<file path="src/rtl/adc_sample_averager.sv">
// Maps five ADC sequencer channels to slots, averages 2^AVG_LOG2 complete packets per
// slot and publishes rounded 12-bit means, deferring publication while hold is high.
module adc_sample_averager #(
  parameter int         AVG_LOG2 = 3,
  parameter logic [4:0] CH0_ID   = 5'h03,
  parameter logic [4:0] CH1_ID   = 5'h06,
  parameter logic [4:0] CH2_ID   = 5'h01,
  parameter logic [4:0] CH3_ID   = 5'h02,
  parameter logic [4:0] CH4_ID   = 5'h04
) (
  input  logic        clk_core,
  input  logic        reset_n,
  input  logic        enable,
  input  logic        hold,
  input  logic        adc_response_valid,
  input  logic [4:0]  adc_response_channel,
  input  logic [11:0] adc_response_data,
  input  logic        adc_response_endofpacket,
  output logic [15:0] adc_chan0,
  output logic [15:0] adc_chan1,
  output logic [15:0] adc_chan2,
  output logic [15:0] adc_chan3,
  output logic [15:0] adc_chan4,
  output logic        data_update,
  output logic [7:0]  err_count,
  output logic [7:0]  ovr_count
);

  localparam int                   NSLOT    = 5;
  localparam int                   PKTS     = 1 << AVG_LOG2;
  localparam logic [3:0]           PKT_LAST = 4'(PKTS - 1);
  localparam logic [16:0]          ROUND    = 17'(PKTS >> 1);
  localparam logic [NSLOT*5-1:0]   CH_IDS   = {CH4_ID, CH3_ID, CH2_ID, CH1_ID, CH0_ID};

  typedef enum logic {ST_SYNC, ST_ACCUM} state_t;

  state_t           state_reg;
  logic [16:0]      acc_reg   [NSLOT];
  logic [11:0]      pend_reg  [NSLOT];
  logic [11:0]      chan_reg  [NSLOT];
  logic [NSLOT-1:0] seen_reg;
  logic             dup_reg;
  logic [3:0]       pkt_cnt_reg;
  logic             pending_reg;
  logic             data_update_reg;
  logic [7:0]       err_count_reg;
  logic [7:0]       ovr_count_reg;

  logic             beat_accum;
  logic             eop_accum;
  logic [NSLOT-1:0] hit;
  logic [NSLOT-1:0] seen_next;
  logic             dup_next;
  logic             pkt_good;
  logic             pkt_bad;
  logic             win_done;
  logic             publish;
  logic [16:0]      acc_next  [NSLOT];
  logic [16:0]      rounded   [NSLOT];
  logic [11:0]      mean_next [NSLOT];

  assign beat_accum = enable && (state_reg == ST_ACCUM) && adc_response_valid;
  assign eop_accum  = beat_accum && adc_response_endofpacket;

  genvar gi;
  generate
    for (gi = 0; gi < NSLOT; gi++) begin : g_slot
      assign hit[gi]       = beat_accum && (adc_response_channel == CH_IDS[gi*5 +: 5]);
      assign acc_next[gi]  = acc_reg[gi] + (hit[gi] ? {5'd0, adc_response_data} : 17'd0);
      assign rounded[gi]   = (acc_next[gi] + ROUND) >> AVG_LOG2;
      assign mean_next[gi] = (rounded[gi] > 17'd4095) ? 12'hFFF : rounded[gi][11:0];
    end
  endgenerate

  // The EOP beat itself counts toward both completeness and duplicate detection.
  assign seen_next = seen_reg | hit;
  assign dup_next  = dup_reg | (|(hit & seen_reg));
  assign pkt_good  = eop_accum && (&seen_next) && !dup_next;
  assign pkt_bad   = eop_accum && !pkt_good;
  assign win_done  = pkt_good && (pkt_cnt_reg == PKT_LAST);
  assign publish   = pending_reg && !hold;

  always_ff @(posedge clk_core or negedge reset_n) begin
    if (!reset_n) begin
      state_reg       <= ST_SYNC;
      seen_reg        <= '0;
      dup_reg         <= 1'b0;
      pkt_cnt_reg     <= '0;
      pending_reg     <= 1'b0;
      data_update_reg <= 1'b0;
      err_count_reg   <= '0;
      ovr_count_reg   <= '0;
      for (int k = 0; k < NSLOT; k++) begin
        acc_reg[k]  <= '0;
        pend_reg[k] <= '0;
        chan_reg[k] <= '0;
      end
    end else begin
      data_update_reg <= publish;
      if (publish) begin
        for (int k = 0; k < NSLOT; k++) chan_reg[k] <= pend_reg[k];
      end

      // A completion on the publishing edge re-arms pending without being an overrun.
      if (win_done) begin
        for (int k = 0; k < NSLOT; k++) pend_reg[k] <= mean_next[k];
      end
      pending_reg <= win_done || (pending_reg && !publish);
      if (win_done && pending_reg && !publish && (ovr_count_reg != 8'hFF))
        ovr_count_reg <= ovr_count_reg + 8'd1;
      if (pkt_bad && (err_count_reg != 8'hFF))
        err_count_reg <= err_count_reg + 8'd1;

      if (!enable) begin
        state_reg   <= ST_SYNC;
        seen_reg    <= '0;
        dup_reg     <= 1'b0;
        pkt_cnt_reg <= '0;
        for (int k = 0; k < NSLOT; k++) acc_reg[k] <= '0;
      end else if (state_reg == ST_SYNC) begin
        if (adc_response_valid && adc_response_endofpacket)
          state_reg <= ST_ACCUM;
      end else if (eop_accum) begin
        seen_reg <= '0;
        dup_reg  <= 1'b0;
        if (pkt_good && !win_done) begin
          pkt_cnt_reg <= pkt_cnt_reg + 4'd1;
          for (int k = 0; k < NSLOT; k++) acc_reg[k] <= acc_next[k];
        end else begin
          pkt_cnt_reg <= '0;
          for (int k = 0; k < NSLOT; k++) acc_reg[k] <= '0;
        end
      end else if (beat_accum) begin
        seen_reg <= seen_next;
        dup_reg  <= dup_next;
        for (int k = 0; k < NSLOT; k++) acc_reg[k] <= acc_next[k];
      end
    end
  end

  assign adc_chan0   = {4'b0, chan_reg[0]};
  assign adc_chan1   = {4'b0, chan_reg[1]};
  assign adc_chan2   = {4'b0, chan_reg[2]};
  assign adc_chan3   = {4'b0, chan_reg[3]};
  assign adc_chan4   = {4'b0, chan_reg[4]};
  assign data_update = data_update_reg;
  assign err_count   = err_count_reg;
  assign ovr_count   = ovr_count_reg;

endmodule
</file>
<file path="config.mk">
export PLATFORM = ihp-sg13g2
export DESIGN_NAME = adc_sample_averager
export DESIGN_NICKNAME = d
export VERILOG_FILES = /design/src/rtl/adc_sample_averager.sv
export SDC_FILE = /design/constraint.sdc
export NUM_CORES = 1
export LEC_CHECK = 0
export ABC_AREA = 1
export BUFFER_PORTS_ARGS = -buffer_cell sg13g2_buf_2
export CAP_MARGIN = 20
export CORE_UTILIZATION = 30
export CTS_CLUSTER_DIAMETER = 40
export DETAILED_ROUTE_END_ITERATION = 8
export PLACE_DENSITY = 0.47
export SYNTH_ARGS = -nofsm -noshare
export SYNTH_HDL_FRONTEND = slang
export SYNTH_SLANG_ARGS = --single-unit
</file>
<file path="constraint.sdc">
create_clock -name clk_core -period 2.65 [get_ports clk_core]
set_input_delay 0.53 -clock clk_core [delete_from_list [all_inputs] [get_ports clk_core]]
set_output_delay 0.53 -clock clk_core [all_outputs]
set_load 0.01 [all_outputs]
</file>
======== After elaboration in Yosys (flattened, before gate mapping) ========
Cells that the tools add are included.
word-level totals
  register bits after elaboration ......... 234
  latch bits .............................. 0
  memory bits (writable) .................. 0
  memory bits (read-only) ................. 0
  output and inout bits ................... 97
  logic and storage cells ................. 115
  memories kept ........................... 0
cells by class
  add/subtract/negate cells ............... 13
  multiply operators ...................... 0
  div/mod/pow operators ................... 0
  order comparisons ....................... 5
  equal/unequal tests ..................... 11
  shift-type cells ........................ 0
  muxes and demuxes ....................... 30
  bitwise gates (word level) .............. 3
  reduce and logical (&&, ||, !) cells .... 30
operator list
  cell                                                   count
  2-to-1 mux 85 bit                                      5
  2-to-1 mux 12 bit                                      10
  adder 17 x 12 -> 17 bit                                5
  adder 17 x 3 -> 17 bit, second input constant          5
  > comparator 14 x 12 -> 1 bit, second input constant   5
  logical AND 1 bit                                      20
  2-to-1 mux 5 bit                                       4
  adder 8 x 1 -> 8 bit, second input constant            2
  2-to-1 mux 4 bit                                       4
  inequality test 8 bit, second input constant           2
  equality test 5 x 2 -> 1 bit, second input constant    2
  equality test 5 x 3 -> 1 bit, second input constant    2
  2-to-1 mux 1 bit                                       7
  AND 5 bit                                              1
  equality test 5 x 1 -> 1 bit, second input constant    1
  logical NOT 1 bit                                      5
  bitwise OR 5 bit                                       1
  AND reduction 5 bit                                    1
  OR reduction 5 bit                                     1
  adder 4 x 1 -> 4 bit, second input constant            1
  equality test 4 x 3 -> 1 bit, second input constant    1
  inequality test 2 x 1 -> 1 bit, second input constant  2
  AND reduction 2 bit                                    2
  inequality test 3 x 1 -> 1 bit, second input constant  1
  2 further kinds                                        2

======== Depth between registers and ports, before layout ========
Gate-level depths: netlist (run 1).
  word-level depth ........................ 15
  mapped depth ............................ 32

======== Least setup slack after synthesis (run 1) ========
No wires, ideal clock.
  kind .................................... input to register
  from .................................... input adc_response_channel[4]
  to ...................................... register pend_reg[11] in the netlist's numbering
  data arrival time ....................... 2.707 ns
  setup slack ............................. -0.180 ns
  cell stages on the path ................. 31
  buffers on the path ..................... 1
  cell sequence ........................... inv_2 > nand2_2 > nor2_2 > nand2_2 > inv_2 > nand2_1 > xnor2_1 > nor2_2 > nor2_2 > xor2_1 > inv_1 > nor2_1 > inv_1 > nor2_1 > inv_2 > nor2_2 > inv_2 > nor2_1 > inv_2 > nor2_2 > nand2_2 > nor2_2 > nand2_2 > nor2_2 > nand3_1 > nor2_2 > nand2_2 > nor2b_1 > nor2_2 > buf_8 > a21oi_1
on the way
  longest elaborated chain between the ends .. 8
  elaborated cells on any way between the ends .. 24
ends and longest elaborated chain
  element                                                                          line  RTL
  start: declaration                                                               16    input logic [4:0] adc_response_channel,
  parallel branches: the longest is 8 deep, another holds adder 17 x 12 -> 17 bit  -
  end signal: indexed assignment                                                   95    pend_reg[k] <= '0;
  end: declaration                                                                 39    logic [11:0] pend_reg [NSLOT];
Parallel ways; which one is timed is not known.
A chain may end at the register's enable or synchronous reset.

======== Worst setup path in the final report (run 1) ========
  from .................................... input enable
  to ...................................... register acc_reg[1] in the netlist's numbering
on the way
  longest elaborated chain between the ends .. 15
  elaborated cells on any way between the ends .. 29
ends and longest elaborated chain
  element                                                                           line  RTL
  start: declaration                                                                13    input logic enable,
  parallel branches: the longest is 15 deep, another holds adder 17 x 12 -> 17 bit  -
  end signal: indexed assignment                                                    94    acc_reg[k] <= '0;
  end: declaration                                                                  38    logic [16:0] acc_reg [NSLOT];
Parallel ways; which one is timed is not known. The select of a mux whose other input is x is not followed.

==> run metrics, run 1 <==
final instance area ~32000 sq um; Worst-Margin Slew approximately 0.27 ns; commonest non-fill, non-tap cells in the layout buf_1 (451), dfrbpq_1 (234), nor2_1 (220), inv_1 (161), buf_2 (145); fill count ~4700; Crit path required time 2.86 ns; Area after DPL between 20000 and 30000 sq um; VDD IR max between 5 and 6 mV; final setup vio count 52; proportion of layout cells with a drive suffix above 1 around 23%; Arrival @ worst endpoint between 3 and 4 ns; CTS tree built; minimum clock period around 2.8 ns; CP max FO 3; die height 312 um; Design Power between 10 and 15 mW; initial antenna violation count 0; max reg flops between 80 and 90; vias in the first global route 11600; gpl congestion between 0.4 and 0.5; DRC viols 0; H-tree Lvls 3; Post-Layout Cell Count between 2000 and 2500; Clock Sinks 234; WS Path Type in -> reg; fin util between 40% and 50%; critical path startpoint category input port; initial drt markers ~420; failing checks negative setup slack; TNS Setup -3.15 ns; Rows between 70 and 80; Hold Slack 0.265 ns; detailed-route via count about 11000; placed insts 1970; Hold/Removal Path Class reg -> reg; RSZ-0062 raised after global routing true; # diodes 0; final worst-path cycle share 106%; I/O pins 120; router iterations before antenna repair 5; WL Metal2 between 20000 and 30000 um; CP most frequent cell buf_1; register area 11500 sq um; fmax approximately 350 MHz; Die W around 310 um; max-fanout violation count 0; register area share after synthesis about half; pwr dens roughly 340 nW/um^2; Port Buffers just under 100; GRT Resource Usage Total 6.32%; clock slew at reported path FFs roughly 0.020 ns; Die ar. slightly below 100000 sq um; Synth top area share roughly half; status finished with violations; top layer in use Metal4; Final ANT Viol Nets 0; Syn. warnings 1; Multi-input gate area around 10000 sq um; root buffer cell buf_8; largest net degree at the start of global routing 9; Total Routed Length approximately 48000 um; Post-Syn Area 23000 sq um; Yosys top cell by area dfrbpq_1; Final Hold Vio Count 0; Worst-Skew Late Latency roughly 0.34 ns; Final WS setup -0.170 ns; area grow syn2layout 38.4%; commonest non-fill, non-tap cell in the layout buf_1; Max Cap Viol 0; setup slack at placement -0.430 ns; gr ovfl total 0; Slew headroom around nine tenths; synth unique cells 35; leakage dissipation just under 3000 nW; CTS max path bufs 3; first-pass GRT wire length around 74000 um; well-tap cell count 0; vias per inst just over 5; max-slew violations 0; routed wl Metal4 627 um; Crit path largest cell delay 0.12 ns; clk_skew approximately 0.015 ns; wire per inst 21.8 um; CP Capture Type flip-flop; core area around 75000 sq um; #FFs+latches synth 234; Synth Instances 1504; initial core utilization 30.6%; dpl hpwl ~36000 um; DR WL Metal3 roughly 21000 um; Area contributors post-synth dfrbpq_1 (50%), nor2_1 (7.7%), a21oi_1 (5.3%), nand2_1 (5.2%), mux2_1 (4.7%); Slowest cell on crit path nor3_2; nets between 2000 and 2500; TritonCTS Buffers between 60 and 70; Avg Synthesized Cell Area roughly 15 sq um
==> synth_stat cells <==
library cell    n
a21oi_2        13
nor2_2         22
nor2b_1        48
nand2_2        48
and2_1          5
nor4_1          2
nor2b_2         3
a21oi_1       134
buf_2           1
or2_1           2
buf_4           5
nand3b_1        6
buf_8           3
a221oi_1        1
nor3_2         10
inv_4           3
mux2_1         60
buf_1          63
o21ai_1        26
a22oi_1         2
inv_2           7
nand3_1        71
nand4_1         3
nand2b_1       21
tielo           1
dfrbpq_1      234
xnor2_1        48
inv_1         165
nor3_1         25
nor2_1        244
nand2_1       165
xor2_1         42
and3_1         10
nand2b_2        4
a21o_1          7
==> report_power, final <==
| group | internal [mW] | switching [mW] |
|---|---|---|
| registers | 4.81 | 0.0154 |
| logic | 0.0735 | 0.144 |
| clock network | 4.15 | 1.53 |
| total | 9.03 | 1.69 |
==> layer usage <==
layer / GRT usage (%) / vias to the layer above
Metal1: - / 6248
Metal2: 15.0 / 4723
Metal3: 10.6 / 93
Metal4: 0 / 0
Metal5: 0 / -
==> layout make-up <==
type                    instances  share of cell area, %
tie cells                      20                  0.456
repair buffers                623                   16.3
clock inverters                19                  0.473
flip-flops and latches        234                   36.0
multi-input cells            1022                   32.7
inverters                     175                   3.26
clock buffers                  88                   10.8
==> logic make-up after synthesis <==
kind of cell / after synthesis / share of synthesized area [%]
AOI/OAI and AO/OA: 183 / 7.67
xor gates and xnor gates: 90 / 5.67
buffers and inverters: 247 / 6.91
DFF: 234 / 49.8
muxes: 60 / 4.73
other: 1 / 0.0315
and+or+nand+nor: 689 / 25.2
==> timing repair <==
action | in CTS | in global routing
pin swaps | 16 | 79
hold buffers | 0 | 0
setup buffers | 61 | 46
setup endpoints to repair | 33 | 66
cloned | 0 | 0
gates resized for setup | 13 | 125
==> final timing paths <==
| check | end | slack (ns) | cells after the start | startpoint |
|---|---|---|---|---|
| setup / recovery | acc_reg[1] | -0.17 | 35 | enable |
| hold / removal | pkt_cnt_reg[3] | 0.27 | 2 | pkt_cnt_reg[3] |
| setup reg to reg | acc_reg[1] | -0.11 | 34 | state_reg |
| hold reg to reg | pkt_cnt_reg[3] | 0.27 | 2 | pkt_cnt_reg[3] |
| max in group asynchronous | acc_reg[31] | 1.43 | 4 | reset_n |
| min in group asynchronous | pend_reg[48] | 0.48 | 1 | reset_n |
==> worst max-delay path, delay by kind of cell <==
family / cells / cell delay (ns)
AO/OA/AOI/OAI: 1 / 0.12
XOR/XNOR: 1 / 0.10
buffers and inverters: 28 / 1.86
AND/OR/NAND/NOR: 5 / 0.42
(Power assumes the default switching activity.)
==> inputs of run 2 (changes only) <==
SKIP_LAST_GASP = 1   (was unset)
==> run 2 against run 1 <==
The flow still finishes with violations (negative setup slack). Via count is 0.14% higher. Largest cell class unchanged. Critical path type unchanged. Sequential cell count stayed put. Critical endpoint unchanged. Critical path depth stayed put. Clock-buffer cell count stayed put. Cell count stayed put.
==> run metrics, run 2 (synthesized netlist as in run 1, its figures left out) <==
clock slew at reported path FFs 0.02 ns (about the same); first-pass GRT wire length 74000 um (unchanged); # diodes 0 (unchanged); max-slew violations 0 (unchanged); clock power share 52.9% (about the same); initial drt markers 405 (-3.3%); pwr dens 337 nW/um^2 (about the same); dpl hpwl 36100 um (unchanged); core area 75200 sq um (unchanged); final instance area 31800 sq um (-0.10%); commonest non-fill, non-tap cell in the layout buf_1; status finished with violations; H-tree Lvls 3 (unchanged); Slew headroom 88.1% (-1.0 points); VDD IR max 5.54 mV (about the same); combinational power share 2.0% (about the same); vias per inst 5.08 (+0.14%); Worst-Margin Slew 0.299 ns (+0.0253 ns); CTS max path bufs 3 (unchanged); Area after DPL 26900 sq um (unchanged); Crit path required time 2.86 ns (about the same); area grow syn2layout 38.2%; Final ANT Viol Nets 0 (unchanged); gpl congestion 0.477 (unchanged); P_sw 1.68 mW (about the same); Die W 312 um (unchanged); fmax 349 MHz (-1.5%); TritonCTS Buffers 65 (unchanged); Rows 72 (unchanged); gr ovfl total 0 (unchanged); CP max FO 3 (unchanged); initial antenna violation count 0 (unchanged); CP Capture Type flip-flop; max-fanout violation count 0 (unchanged); minimum clock period 2.86 ns (+0.0430 ns); Slowest cell on crit path o21ai_1; Total Routed Length 47500 um (about the same); clk_skew 0.0153 ns (+0.0000748 ns); well-tap cell count 0 (unchanged); Port Buffers 99 (unchanged); WS Path Type in -> reg; CP most frequent cell buf_1; router iterations before antenna repair 5 (unchanged); Clock Sinks 234 (unchanged); initial core utilization 30.6% (unchanged); Switching Fraction 15.7% (about the same); vias in the first global route 11600 (unchanged); nets 2164 (unchanged); Max Cap Viol 0 (unchanged); final worst-path cycle share 108% (+1.6 points); Hold/Removal Path Class reg -> reg; GRT Resource Usage Total 6.32% (unchanged); Arrival @ worst endpoint 3.07 ns (+0.04 ns); DRC viols 0 (unchanged); Seq pwr share 45.0% (about the same); Final WS setup -0.213 ns (-0.0430 ns); critical path startpoint category input port; Worst-Skew Late Latency 0.34 ns (about the same); Crit path largest cell delay 0.13 ns (about the same); RSZ-0062 raised after global routing true; wire per inst 21.8 um (about the same); fill count 4702 (+0.021%); CTS tree built; TNS Setup -3.53 ns (-0.384 ns); Die ar. 97400 sq um (unchanged); commonest non-fill, non-tap cells in the layout buf_1 (466), dfrbpq_1 (234), nor2_1 (220), inv_1 (161), buf_2 (130); failing checks negative setup slack; proportion of layout cells with a drive suffix above 1 22.2% (-0.73 points); max reg flops 85 (unchanged); I/O pins 120 (unchanged); leakage dissipation 2910 nW (about the same); largest net degree at the start of global routing 9 (unchanged); root buffer cell buf_8; final setup vio count 52 (unchanged); die height 312 um (unchanged); Final Hold Vio Count 0 (unchanged); detailed-route via count 11100 (+0.14%); internal power 9.03 mW (about the same)
## run 2: changes by cell type in the layout (fill, tap and decap cells not counted)
cell,before,now
a21oi_1,106,107
a21oi_2,41,40
buf_1,451,466
buf_2,145,130
## run 2: worst paths after layout
check	start	end	slack, ns	cells after the start
max reg2reg	state_reg	acc_reg[1]	-0.15	34
max in group asynchronous	reset_n	acc_reg[31]	1.43	4
min	pkt_cnt_reg[3]	pkt_cnt_reg[3]	0.27	2
max	enable	acc_reg[1]	-0.21	35
min reg2reg	pkt_cnt_reg[3]	pkt_cnt_reg[3]	0.27	2
min in group asynchronous	reset_n	pend_reg[48]	0.49	1
## run 2: metal layers
layer / track usage (%) / up-vias / wire, um
Metal5: 0 / - / 0
Metal4: 0 / 0 / 544
Metal3: 10.6 / 79 / 21500
Metal2: 15.0 / 4754 / 25500
Metal1: - / 6247 / -
## run 2: cell type report
class	count	area [sq um]	share of cell area, %
flip-flops and latches	234	11500	36.0
clock inverters	19	151	0.473
repair buffers	623	5180	16.3
clock buffers	88	3450	10.8
inverters	175	1040	3.26
multi-input cells	1022	10400	32.7
tie cells	20	145	0.456
## run 2: repair_timing
| action | CTS | global route |
|---|---|---|
| setup buffers | 61 | 46 |
| hold endpoints to repair | 0 | 0 |
| hold buffers | 0 | 0 |
| pin swaps | 16 | 77 |
| resized for setup | 13 | 109 |
| endpoints found under the setup margin | 33 | 66 |
## run 2: metrics by stage
step           worst slack, ns  utilization (%)  total power, mW  hold slack (ns)  instances
5_1_grt                 -0.349             42.3             11.0            0.284       2181
3_5_place_dp            -0.430             35.8             5.08            0.257       1970
3_3_place_gp            -0.373             35.8             5.08            0.256       1970
4_1_cts                0.00126             41.2             10.8            0.265       2138
6_report                -0.213             42.3             10.7            0.265       2181
2_1_floorplan           -0.115                -             4.94            0.246       1523
## run 2: power by group through the flow
| stage | combinational, mW | clock, mW | sequential (mW) |
|---|---|---|---|
| 4_1_cts | 0.215 | 5.72 | 4.83 |
| 3_3_place_gp | 0.212 | 0 | 4.86 |
| 2_1_floorplan | 0.0679 | 0 | 4.87 |
| 3_5_place_dp | 0.213 | 0 | 4.86 |
| 5_1_grt | 0.244 | 5.89 | 4.83 |
| 6_report | 0.217 | 5.68 | 4.83 |
## run 2: worst max-delay path, delay by kind of cell
| family | cells | cell delay, ns |
|---|---|---|
| compound gates | 1 | 0.13 |
| xor+xnor | 1 | 0.10 |
| simple gates | 5 | 0.44 |
| buf+inv | 28 | 1.88 |
==> inputs of run 3 (changes only) <==
CELL_PAD_IN_SITES_DETAIL_PLACEMENT = 1   (was unset)
CELL_PAD_IN_SITES_GLOBAL_PLACEMENT = 2   (was unset)
PLACE_DENSITY = 0.66   (was 0.47)
RECOVER_POWER = 50   (was unset)
SKIP_LAST_GASP = unset   (was 1)
==> run 3 against run 2 <==
The run ends with max-fanout violations, negative setup slack unresolved. Largest cell class unchanged. Via count increased by 4.2%. Total power increased by 7.0%. Sequential cell count unchanged. Global-route usage increased by 0.81 points. Cell count increased by 1.6%. Design area increased by 3.0%. Combinational power increased by 6%. Clock skew decreased by 0.0082 ns. Worst setup slack improved by 0.0031 ns. Clock-buffer cell count increased by 2.
==> run metrics, run 3 (synthesized netlist as in run 1, its figures left out) <==
Die W 312 um (unchanged); detailed-route via count 11500 (+4.2%); Worst-Skew Late Latency 0.40 ns (+0.06 ns); RSZ-0062 raised after global routing true; Reg-to-Reg End pend_reg[12]; Final WS setup -0.210 ns (+0.00310 ns); max-fanout violation count 1 (+1); max-slew violations 0 (unchanged); nets 2195 (+1.4%); GR Util Metal4 0.157% (+0.16 points); commonest non-fill, non-tap cells in the layout buf_1 (465), dfrbpq_1 (234), nor2_1 (218), inv_1 (173), buf_2 (128); setup slack at placement -0.516 ns (-0.0856 ns); register area 11500 sq um (unchanged); Slew headroom 88.6% (+0.58 points); fmax 350 MHz (+0.11%); reg2reg path depth 32 (-5.9%); die height 312 um (unchanged); final instance area 32800 sq um (+3.0%); Hold Buf Count CTS 0 (unchanged); Worst-Margin Slew 0.285 ns (-0.0146 ns); vias per inst 5.21 (+2.6%); Clock Sinks 234 (unchanged); WS Path Type reg -> reg; final worst-path cycle share 108% (-0.12 points); # diodes 0 (unchanged); CP most frequent cell buf_1; VDD IR max 3.81 mV (-31%); core area 75200 sq um (unchanged); gpl congestion 0.475 (-0.50%); commonest non-fill, non-tap cell in the layout buf_1; TritonCTS Buffers 78 (+20%); wire per inst 24.2 um (+11%); dpl hpwl 39400 um (+9.2%); first-pass GRT wire length 82300 um (+11%); critical path startpoint category flip-flop; Metal2 Usage GRT 17.8% (+2.8 points); CP Capture Type flip-flop; GRT Resource Usage Total 7.12% (+0.81 points); pwr dens 350 nW/um^2 (+3.9%); Crit path largest cell delay 0.18 ns (+0.05 ns); proportion of layout cells with a drive suffix above 1 23.7% (+1.5 points); initial antenna violation count 0 (unchanged); I/O pins 120 (unchanged); CP max FO 6 (+3); initial core utilization 30.6% (unchanged); root buffer cell buf_8; Multi-input gate area 10500 sq um (+0.66%); CTS max path bufs 3 (unchanged); TNS Setup -3.43 ns (+0.100 ns); Rows 72 (unchanged); DRC viols 0 (unchanged); Final Hold Vio Count 0 (unchanged); failing checks max-fanout violations, negative setup slack; CP startpoint state_reg; Arrival @ worst endpoint 3.14 ns (+0.07 ns); clock slew at reported path FFs 0.02 ns (about the same); Final ANT Viol Nets 0 (unchanged); Worst Setup EP pend_reg[12]; initial drt markers 409 (+0.99%); max reg flops 85 (unchanged); H-tree Lvls 4 (+1); Hold/Removal Path Class reg -> reg; clk_skew 0.00706 ns (-0.00819 ns); minimum clock period 2.86 ns (-0.00310 ns); area grow syn2layout 42.3%; leakage dissipation 2680 nW (-7.8%); Top Usage Layer GRT Metal2; well-tap cell count 0 (unchanged); Area after DPL 27200 sq um (+1.1%); router iterations before antenna repair 4 (-1); status finished with violations; vias in the first global route 12500 (+7.4%); largest net degree at the start of global routing 17 (+8); final setup vio count 54 (+3.8%); gr ovfl total 0 (unchanged); Total Routed Length 53500 um (+13%); FF-to-FF Start state_reg; CTS tree built; worst reg2reg setup slack -0.21 ns (-0.06 ns); Max Cap Viol 0 (unchanged); Die ar. 97400 sq um (unchanged); GR Util Metal3 11.2% (+0.55 points); Crit path required time 2.93 ns (+0.07 ns); Port Buffers 99 (unchanged); Slowest cell on crit path dfrbpq_1; fill count 5300 (+13%)
==> run 3: area by class of cell <==
class                           count  share of cell area (%)
Clock buffer                       90                    11.9
Clock inverter                     34                   0.714
Inverter                          175                    3.12
Multi-Input combinational cell   1022                    32.0
Sequential cell                   234                    35.0
Tie cell                           20                   0.443
Timing Repair Buffer              641                    16.9
==> run 3: report_power, final <==
group | internal (mW) | switching [mW]
clock network | 4.73 | 1.68
registers | 4.82 | 0.0169
logic | 0.0804 | 0.148
total | 9.63 | 1.84
==> run 3: stage by stage <==
step / util, % / hold slack (ns) / total power [mW] / instances
after floorplan: - / 0.246 / 4.94 / 1523
after global placement: 36.2 / 0.255 / 5.09 / 1979
after detailed placement: 36.2 / 0.263 / 5.09 / 1979
after CTS: 42.3 / 0.268 / 11.5 / 2157
after global routing: 43.6 / 0.284 / 11.7 / 2216
final: 43.6 / 0.266 / 11.5 / 2216
==> run 3: worst min path at each step <==
stage,startpoint,to,cells after the start
floorplan,pkt_cnt_reg[3],pkt_cnt_reg[3],2
global placement,pkt_cnt_reg[3],pkt_cnt_reg[3],2
detailed placement,pkt_cnt_reg[3],pkt_cnt_reg[3],2
CTS,pkt_cnt_reg[3],pkt_cnt_reg[3],2
global route,pkt_cnt_reg[3],pkt_cnt_reg[3],2
finish,pkt_cnt_reg[3],pkt_cnt_reg[3],2
==> run 3: metal layers <==
layer	vias up	wire length, um
Metal2	5146	30600
Metal1	6319	-
Metal4	4	545
Metal3	77	22300
Metal5	-	68
==> run 3: worst max-delay path: cells and delay by family (launching register included) <==
family | cells | cell delay [ns]
buf+inv | 23 | 1.65
compound gates | 5 | 0.54
simple gates | 3 | 0.24
flops | 1 | 0.18
xor+xnor | 1 | 0.11
==> run 3: repair_timing <==
action | CTS | global route
pin swaps | 19 | 74
endpoints found under the hold margin | 0 | 0
setup buffers | 54 | 77
endpoints found under the setup margin | 31 | 71
resized for setup | 19 | 121
